## src/rtl/led_blink_sched.sv

```systemverilog
// Round-robin scheduler that shares one LED between NSRC trigger sources.
// Each latched trigger is shown as (index+1) blinks followed by a dark gap.
module led_blink_sched #(
  parameter int NSRC    = 4,
  parameter int SW      = 2,
  parameter int CW      = 25,
  parameter int ON_CNT  = 4000000,
  parameter int OFF_CNT = 4000000,
  parameter int GAP_CNT = 16000000
) (
  input  logic            clk,
  input  logic            rst,
  input  logic [NSRC-1:0] trig,
  input  logic            enable,
  output logic            led_out,
  output logic            busy,
  output logic [SW-1:0]   cur_src,
  output logic [NSRC-1:0] pend
);

  typedef enum logic [1:0] {
    IDLE = 2'd0,
    ON   = 2'd1,
    OFF  = 2'd2,
    GAP  = 2'd3
  } state_t;

  localparam int BW = SW + 1;
  localparam logic [CW-1:0] ON_LOAD  = CW'(ON_CNT - 1);
  localparam logic [CW-1:0] OFF_LOAD = CW'(OFF_CNT - 1);
  localparam logic [CW-1:0] GAP_LOAD = CW'(GAP_CNT - 1);

  state_t          state_q, state_d;
  logic            led_q, led_d;
  logic [SW-1:0]   cur_src_q, cur_src_d;
  logic [SW-1:0]   last_src_q, last_src_d;
  logic [BW-1:0]   blink_q, blink_d;
  logic [CW-1:0]   phase_q, phase_d;
  logic [NSRC-1:0] pend_q, pend_d;
  logic [NSRC-1:0] trig_d_q;

  logic [NSRC-1:0] rise;
  logic [NSRC-1:0] clr;
  logic            grant_vld;
  logic [SW-1:0]   grant_idx;
  logic [SW-1:0]   scan_idx;

  // Scan from the farthest offset down so the nearest pending source after
  // last_src is the one left in grant_idx.
  always_comb begin
    grant_vld = 1'b0;
    grant_idx = '0;
    scan_idx  = '0;
    for (int off = NSRC; off >= 1; off--) begin
      scan_idx = SW'((int'(last_src_q) + off) % NSRC);
      if (pend_q[scan_idx]) begin
        grant_vld = 1'b1;
        grant_idx = scan_idx;
      end
    end
  end

  always_comb begin
    rise       = trig & ~trig_d_q;
    state_d    = state_q;
    led_d      = led_q;
    cur_src_d  = cur_src_q;
    last_src_d = last_src_q;
    blink_d    = blink_q;
    phase_d    = phase_q;
    clr        = '0;
    case (state_q)
      IDLE: begin
        if (enable && grant_vld) begin
          state_d    = ON;
          led_d      = 1'b1;
          cur_src_d  = grant_idx;
          last_src_d = grant_idx;
          clr        = NSRC'(1) << grant_idx;
          blink_d    = BW'(grant_idx) + BW'(1);
          phase_d    = ON_LOAD;
        end
      end
      ON: begin
        if (phase_q == '0) begin
          state_d = OFF;
          led_d   = 1'b0;
          phase_d = OFF_LOAD;
          blink_d = blink_q - BW'(1);
        end else begin
          phase_d = phase_q - CW'(1);
        end
      end
      OFF: begin
        if (phase_q == '0) begin
          if (blink_q != '0) begin
            state_d = ON;
            led_d   = 1'b1;
            phase_d = ON_LOAD;
          end else begin
            state_d = GAP;
            phase_d = GAP_LOAD;
          end
        end else begin
          phase_d = phase_q - CW'(1);
        end
      end
      GAP: begin
        if (phase_q == '0) begin
          state_d = IDLE;
        end else begin
          phase_d = phase_q - CW'(1);
        end
      end
      default: begin
        state_d = IDLE;
        led_d   = 1'b0;
      end
    endcase
    // A fresh rise wins over the grant clearing the same bit.
    pend_d = (pend_q & ~clr) | rise;
  end

  // trig_d follows trig during reset so release never looks like an edge.
  always_ff @(posedge clk) begin
    if (rst) begin
      state_q    <= IDLE;
      led_q      <= 1'b0;
      cur_src_q  <= '0;
      last_src_q <= SW'(NSRC - 1);
      blink_q    <= '0;
      phase_q    <= '0;
      pend_q     <= '0;
      trig_d_q   <= trig;
    end else begin
      state_q    <= state_d;
      led_q      <= led_d;
      cur_src_q  <= cur_src_d;
      last_src_q <= last_src_d;
      blink_q    <= blink_d;
      phase_q    <= phase_d;
      pend_q     <= pend_d;
      trig_d_q   <= trig;
    end
  end

  assign led_out = led_q;
  assign busy    = (state_q != IDLE);
  assign cur_src = cur_src_q;
  assign pend    = pend_q;

endmodule

```

## config.mk

```make
export PLATFORM = ihp-sg13g2
export DESIGN_NAME = led_blink_sched
export DESIGN_NICKNAME = d
export VERILOG_FILES = /design/src/rtl/led_blink_sched.sv
export SDC_FILE = /design/constraint.sdc
export NUM_CORES = 1
export LEC_CHECK = 0
export BUFFER_PORTS_ARGS = -buffer_cell sg13g2_buf_2
export CAP_MARGIN = 25
export CORE_MARGIN = 24
export CORE_UTILIZATION = 25
export CTS_CLUSTER_DIAMETER = 100
export DETAILED_ROUTE_END_ITERATION = 8
export GPL_ROUTABILITY_DRIVEN = 0
export PLACE_DENSITY_LB_ADDON = 0.3
export SLEW_MARGIN = 20
export SYNTH_ARGS = -nofsm -noshare
export SYNTH_HDL_FRONTEND = slang
export SYNTH_SLANG_ARGS = --single-unit
```

## constraint.sdc

```tcl
create_clock -name clk -period 2.2 [get_ports clk]
set_clock_uncertainty 0.1 [all_clocks]
set_input_delay 0.22 -clock clk [delete_from_list [all_inputs] [get_ports clk]]
set_output_delay 0.22 -clock clk [all_outputs]
set_load 0.01 [all_outputs]
```

==> metrics.txt, run 1 <==
DR WL/cell=24.01 um; worst r2r path cells=7; max-fanout violation count=0; critical path startpoint=phase_q[13]; Initial Util=25.67%; cell accounting for the most synthesized area=dfrbpq_1; Peak VDD IR=3.641 mV; Lkg Pwr=800.6 nW; max-cap violations=0; clk root buf=buf_4; hold_sp=rst; Ys Warns=1; critical path class=register to register; Crit. End Element=register; Seq cells post-synth=43; CTS Sinks=43; 1st-iter DRT viols=189; Tcrit/Tclk final=84.58%; final setup violation count=0; clk buf depth=2; Ports=15; Final #Nets=393; Post-route DRC=0; Hold Buf Count CTS=4; Netlist Area Pre-Place=4598 um2; startpoint types=register; CP top delay family=simple AND/OR/NAND/NOR gates; synth top area cells=dfrbpq_1 (46%), o21ai_1 (7.9%), nor2_1 (5.8%); pin count of the biggest net entering global routing=9; Worst EP arrival=1860 ps; final WL=9.341 mm; chip height=183.6 um; Worst Tran Pin Value=501.1 ps; Req. time, crit path=2200 ps; CTS tree=done; Synth top area share=45.82%; DP HPWL=7.183 mm; Seq/Total Area, Yosys=45.82%; CTS Buf Count=9; Die Wd=183.6 um; ys flop type=dfrbpq_1; Stages on worst setup path=7; Cell variety after synth=33; total negative slack=0 ps; Pre-antenna DRT Iters=4; H-tree Lvls=3; tap cell count=0; crit path cell chain=nor4_2 -> nand4_1 -> nor3_2 -> a21o_1 -> buf_1 -> nor2_1 -> a221oi_1; max incr delay on CP=340 ps; initial antenna violation count=0; area grow syn2layout=14.52%; ant diodes=0; DR vias/cell=6.085; Worst Path Buf+Inv=1; Post-Syn Area per Cell=14.83 um2; first-pass GRT wire length=14.96 mm; most common cell in the synthesized netlist=dfrbpq_1; Tmin final=1861 ps; Syn Inst Count=310; core area=17910 um2; die area=33710 um2; number of global-route vias before repair=2421; worst skew pair latency=240 ps; total number of vias=2367; Final Max Slew Viols=0; postcts setup bufs=0; hold depth=2; Cell Pwr Density=345.5 nW/um2; Worst Path Max Fanout=8; RSZ-0062 raised after global routing=false; standard-cell rows=35; I/O Buffers=14; Detail Route Antenna Nets=0; Resized Gates After CTS=0; FF-to-FF Start=phase_q[13]; Max transition margin=80.02%; Reg clk slew, reported paths=40 ps; share of cells above drive strength 1=8.226%; most instantiated cells after synthesis=dfrbpq_1 (43), o21ai_1 (40), nor2_1 (37), nand2_1 (25), a21oi_1 (24); status=finished clean; Worst Hold Class=input port to register; fmax=537.4 MHz; total grt overflow=0; Slowest-stage cell, CP=nand4_1; Hold Vio Cnt, Final=0; GRT Resource Usage Total=3.902%; Final Util=29.40%
-- placed cells by master, fill, tap and decap left out --
| cell | n |
|---|---|
| nand4_1 | 3 |
| or2_1 | 4 |
| nor4_1 | 11 |
| a22oi_1 | 3 |
| and3_2 | 1 |
| and4_1 | 1 |
| xnor2_1 | 1 |
| nor3_1 | 13 |
| nor4_2 | 3 |
| and2_1 | 10 |
| and3_1 | 1 |
| buf_2 | 14 |
| nand3_1 | 2 |
| buf_1 | 17 |
| inv_1 | 28 |
| dfrbpq_1 | 43 |
| tiehi | 43 |
| buf_4 | 9 |
| o21ai_1 | 40 |
| or3_2 | 1 |
| nor2_2 | 1 |
| nand3b_1 | 3 |
| mux2_1 | 2 |
| or3_1 | 1 |
| a21oi_1 | 24 |
| nand2b_1 | 9 |
| a21o_1 | 9 |
| nor3_2 | 1 |
| nor2b_1 | 7 |
| nor2_1 | 37 |
| dlygate4sd3_1 | 4 |
| a21oi_2 | 2 |
| a221oi_1 | 16 |
| nand2_1 | 25 |
-- kinds of logic (layout without fill, tap and decap cells) --
family | count (synthesis) | in the layout | synth area share (%)
buffers and inverters | 35 | 72 | 5.130
AND/OR/NAND/NOR | 134 | 134 | 26.28
flip-flops | 43 | 43 | 45.82
other | 1 | 43 | 0.1579
XOR/XNOR | 1 | 1 | 0.3157
AO/OA/AOI/OAI | 94 | 94 | 21.51
multiplexers | 2 | 2 | 0.7893
-- report_power, final --
part           internal, mW  switching (mW)
Combinational         0.110           0.189
Sequential             1.13          0.0467
Clock                 0.157           0.187
Total                  1.40           0.423
-- area by class of cell --
class,count,area [um2]
fillers,1243,12640
multi-input cells,231,2248
flip-flops and latches,43,2107
repair buffers,35,315.7
tie cells,43,312.1
clock buffers,9,130.6
inverters,23,125.2
clock inverters,5,27.22
-- per-layer routing --
layer / GRT usage, % / wire length [um] / vias up
Metal4: 0 / 195 / 5
Metal2: 9.453 / 4959 / 1068
Metal1: - / - / 1245
Metal5: 0 / 47 / -
Metal3: 6.469 / 4138 / 49
-- registers in the layout, summed over array words and instances, names as in the netlist --
name	cells
led_out	1
pend	4
cur_src	2
state_q	2
trig_d_q	4
blink_q	3
phase_q	25
last_src_q	2
-- final timing paths --
path,end,slack [ps]
min reg2reg,cur_src[1],210
max,phase_q[15],340
min,phase_q[12],60
max reg2reg,phase_q[15],340
-- metrics by stage --
| step | hold slack, ps | power [mW] | instances | area, um2 | setup WS, ps |
|---|---|---|---|---|---|
| floorplan | 152.2 | 1.394 | 352 | 4903 | 643.4 |
| finish | 64.31 | 1.819 | 389 | 5265 | 339.3 |
| CTS | 57.75 | 1.832 | 389 | 5265 | 351.6 |
| global placement | 190.2 | 1.477 | 371 | 5042 | 414.2 |
| detailed placement | 197.0 | 1.481 | 371 | 5042 | 380.0 |
| global route | 52.51 | 1.907 | 389 | 5265 | 200.6 |
(Power assumes the default switching activity.)
==> inputs of run 2 (changes only) <==
==> constraint.sdc (replaced) <==
create_clock -name clk -period 1.9 [get_ports clk]
set_clock_uncertainty 0.1 [all_clocks]
set_input_delay 0.19 -clock clk [delete_from_list [all_inputs] [get_ports clk]]
set_output_delay 0.19 -clock clk [all_outputs]
set_load 0.01 [all_outputs]
==> run 2 against run 1 <==
First-iteration DRC count fell by 24%. Sequential cell count unchanged. Maximum frequency grew 9.9%. Largest cell class unchanged. Utilization grew 0.39 points. Sequential power grew 16%. Count of clock-buffer cells in the layout unchanged. Sequential share of layout area decreased by 0.52 points. Hold slack got worse by 18 ps. Combinational power up 19%. Register-to-register slack got worse by 130 ps. Die area stayed put. Largest power group unchanged. Design area increased by 1.3%.
==> metrics.txt, run 2 (same netlist as run 1, synthesis figures left out) <==
status=finished clean; standard-cell rows=35; Worst EP arrival=1710 ps; first-pass GRT wire length=14.99 mm; final setup violation count=0; Crit. End Element=register; Hold Vio Cnt, Final=0; Design Power=2.118 mW; Filler cells=1237; Pre-antenna DRT Iters=5; FF-to-FF End=phase_q[9]; max-cap violations=0; critical path class=register to register; Req. time, crit path=1920 ps; Reg clk slew, reported paths=50 ps; total grt overflow=0; initial antenna violation count=0; cell count after placement=380; CTS Buf Count=9; H-tree Lvls=3; Tcrit/Tclk final=89.08%; DR WL/cell=23.05 um; number of global-route vias before repair=2475; RSZ-0062 raised after global routing=false; 1st-iter DRT viols=144; Lkg Pwr=796.2 nW; postcts setup bufs=0; DR vias/cell=5.982; Worst Hold Class=input port to register; Die Wd=183.6 um; Peak VDD IR=4.303 mV; Biggest register=phase_q; WHS Endpoint=phase_q[12]; I/O Buffers=14; Post-route DRC=0; Worst Path Max Fanout=7; Final #Nets=402; startpoint types=register; Max transition margin=80.35%; total number of vias=2381; worst skew pair latency=240 ps; CTS tree=done; pin count of the biggest net entering global routing=9; worst reg-to-reg setup slack=210 ps; total negative slack=0 ps; CTS Sinks=43; FF-to-FF Start=phase_q[3]; Worst Tran Pin Value=492.7 ps; most frequent cells in the layout=dfrbpq_1 (43), tiehi (43), o21ai_1 (40); final WL=9.174 mm; Final Max Slew Viols=0; Cell Count, Final, Fillers Out=398; share of cells above drive strength 1=8.543%; hold_sp=rst; Ports=15; die area=33710 um2; max-fanout violation count=0; Detail Route Antenna Nets=0; tap cell count=0; ant diodes=0; fmax=590.9 MHz; Cell Pwr Density=397.0 nW/um2; DP HPWL=7.201 mm; area grow syn2layout=16.02%; chip height=183.6 um; Initial Util=25.67%; max reg flops=25; worst r2r path cells=7; core area=17910 um2; hold depth=2; clk buf depth=2; clk root buf=buf_4; Tmin final=1692 ps; GRT Resource Usage Total=3.928%
==> run 2: changes by cell type in the layout (fill, tap and decap cells not counted), sizes merged <==
| cell | change |
|---|---|
| buf | +9 |
==> run 2: per-stage QoR <==
| step | area (um2) | setup slack, ps | util (%) | hold WS [ps] |
|---|---|---|---|---|
| 2_1_floorplan | 4903 | 343.4 | - | 122.2 |
| 3_3_place_gp | 5111 | 221.5 | 28.54 | 188.9 |
| 3_5_place_dp | 5111 | 245.6 | 28.54 | 190.2 |
| 4_1_cts | 5334 | 223.9 | 29.79 | 34.20 |
| 5_1_grt | 5334 | 37.59 | 29.79 | 32.49 |
| 6_report | 5334 | 207.5 | 29.79 | 46.46 |
==> run 2: power breakdown <==
| group | switching, mW | total [mW] | internal (mW) |
|---|---|---|---|
| combinational | 0.224 | 0.357 | 0.134 |
| clock | 0.220 | 0.403 | 0.182 |
| sequential | 0.0517 | 1.36 | 1.31 |
==> run 2: how the worst max path moves through the flow <==
| stage | startpoint | cells past startpoint | endpoint | slack, ps |
|---|---|---|---|---|
| final | phase_q[3] | 7 | phase_q[9] | 210 |
| after global routing | phase_q[9] | 7 | blink_q[0] | 40 |
| after CTS | phase_q[9] | 7 | blink_q[0] | 220 |
| after detailed placement | phase_q[9] | 7 | blink_q[0] | 250 |
| after global placement | phase_q[3] | 7 | phase_q[9] | 220 |
| after floorplan | phase_q[8] | 7 | phase_q[24] | 340 |
==> run 2: worst max-delay path: stages, from the launching register on <==
cell,delay [ps]
dfrbpq_1,240
nor4_1,320
nand4_1,220
buf_1,150
nor4_2,160
a21oi_1,170
a22oi_1,140
o21ai_1,80
==> run 2: what timing repair did <==
item                                    in CTS  in global routing
endpoints found under the hold margin        4                  0
endpoints found under the setup margin       0                  0
resized for setup                            0                  0
hold buffers                                 4                  0
==> run 2: final cells by class <==
class / count / area, um2 / area share [%]
repair buffers: 44 / 384.7 / 7.211
clock inverters: 5 / 27.22 / 0.5102
flip-flops and latches: 43 / 2107 / 39.49
multi-input cells: 231 / 2248 / 42.14
inverters: 23 / 125.2 / 2.347
clock buffers: 9 / 130.6 / 2.449
tie cells: 43 / 312.1 / 5.850
==> run 2: per-layer routing <==
| metal | share of wire [%] | vias up | wire length (um) | global-route usage, % |
|---|---|---|---|---|
| Metal4 | 3.0 | 2 | 275 | 0 |
| Metal3 | 44 | 50 | 3991 | 6.376 |
| Metal5 | 0.076 | - | 7 | 0 |
| Metal2 | 53 | 1061 | 4900 | 9.693 |
| Metal1 | - | 1268 | - | - |
==> inputs of run 3 (changes only) <==
--- a/config.mk
+++ b/config.mk
@@ -5,12 +5,12 @@
 export SDC_FILE = /design/constraint.sdc
 export NUM_CORES = 1
 export LEC_CHECK = 0
-export BUFFER_PORTS_ARGS = -buffer_cell sg13g2_buf_2
 export CAP_MARGIN = 25
 export CORE_MARGIN = 24
 export CORE_UTILIZATION = 25
 export CTS_CLUSTER_DIAMETER = 100
 export DETAILED_ROUTE_END_ITERATION = 8
+export DONT_BUFFER_PORTS = 1
 export GPL_ROUTABILITY_DRIVEN = 0
 export PLACE_DENSITY_LB_ADDON = 0.3
 export SLEW_MARGIN = 20
==> run 3 against run 2 <==
Hold slack improved by 25 ps. Clock power rose by 2%. Via count barely moved. Register-to-register slack got worse by 70 ps. Setup slack got worse by 72 ps. Maximum frequency fell by 4.1%.
==> metrics.txt, run 3 (same netlist as run 1, synthesis figures left out) <==
status=finished clean; DRT Metal2 WL=4.969 mm; first-pass GRT wire length=15.21 mm; RSZ-0062 raised after global routing=false; I/O Buffers=0; Lkg Pwr=799.9 nW; chip height=183.6 um; max reg flops=25; total grt overflow=0; Final #Nets=390; CTS Sinks=43; Die Wd=183.6 um; DP HPWL=6.828 mm; Filler cells=1244; final setup violation count=0; total negative slack=0 ps; share of cells above drive strength 1=5.181%; worst skew pair latency=240 ps; die area=33710 um2; Max transition margin=82.65%; Metal4 routed WL=396 um; Ports=15; H-tree Lvls=3; DR WL/cell=24.22 um; Biggest register=phase_q; critical path class=register to register; GRT Resource Usage Total=3.934%; Worst Hold Class=input port to register; initial antenna violation count=0; final WL=9.350 mm; Req. time, crit path=1900 ps; Final Util=29.26%; Initial Util=25.67%; Hold Vio Cnt, Final=0; Cell Pwr Density=404.5 nW/um2; ant diodes=0; max-cap violations=0; fmax=566.9 MHz; startpoint types=register; CTS Buf Count=9; total number of vias=2380; most frequent cells in the layout=dfrbpq_1 (43), tiehi (43), o21ai_1 (40); Worst Path Max Fanout=5; Post-route DRC=0; clk root buf=buf_4; Detail Route Antenna Nets=0; DR vias/cell=6.166; max-fanout violation count=0; clk buf depth=2; Crit. End Element=register; Final Max Slew Viols=0; Tcrit/Tclk final=92.84%; hold_ws=71.09 ps; Reg clk slew, reported paths=50 ps; Worst Tran Pin Value=434.9 ps; pin count of the biggest net entering global routing=31; 1st-iter DRT viols=177; standard-cell rows=35; area grow syn2layout=13.97%; CTS tree=done; number of global-route vias before repair=2400; Peak VDD IR=3.457 mV; Pre-antenna DRT Iters=4; Tmin final=1764 ps; Metal3 routed WL=3.980 mm; Worst EP arrival=1760 ps; tap cell count=0; core area=17910 um2
-- run 3: cell types whose count changed in the layout (fill, tap and decap cells not counted), sizes merged --
cell / before / now
buf: 49 / 35
dlygate4sd3: 4 / 6
-- run 3: final timing paths --
kind                from  depth (start not counted)  slack, ps           to
max reg2reg   phase_q[9]                          8        140  phase_q[16]
min reg2reg  phase_q[12]                          2        210  phase_q[12]
min                  rst                          3         70  phase_q[23]
max           phase_q[9]                          8        140  phase_q[16]
-- run 3: metrics by stage --
stage	area, um2	cells	worst slack, ps	power (mW)
final	5240	386	136.0	2.120
after global routing	5240	386	22.00	2.224
after CTS	5193	380	89.03	2.126
after detailed placement	4937	360	113.7	1.700
after global placement	4937	360	86.87	1.697
after floorplan	4903	352	343.4	1.614
-- run 3: timing repair --
action | CTS | global route
gates resized for setup | 0 | 1
hold buffers | 6 | 0
setup buffers | 0 | 1
endpoints found under the setup margin | 0 | 11
endpoints found under the hold margin | 34 | 0
-- run 3: critical path, stage by stage (launching register included) --
cell	delay [ps]
dfrbpq_1	230
nor4_2	250
nand4_1	180
buf_2	130
buf_1	100
nor3_1	200
mux2_1	200
o21ai_1	90
a221oi_1	130
-- run 3: routing by layer --
metal | vias up | track usage (%) | share of wire [%]
Metal5 | - | 0 | 0.032
Metal4 | 2 | 0.2133 | 4.2
Metal3 | 57 | 6.191 | 43
Metal2 | 1080 | 9.747 | 53
Metal1 | 1241 | - | -
-- run 3: cell type report --
cell class                      count  area, um2  area share [%]
Inverter                           23      125.2           2.389
Tie cell                           43      312.1           5.956
Clock buffer                        9      130.6           2.493
Clock inverter                      5      27.22          0.5194
Sequential cell                    43       2107           40.20
Multi-Input combinational cell    231       2250           42.94
Timing Repair Buffer               32      288.5           5.506
-- run 3: power by group --
part | internal [mW] | switching (mW)
Combinational | 0.129 | 0.216
Clock | 0.182 | 0.228
Sequential | 1.31 | 0.0578
Total | 1.62 | 0.501
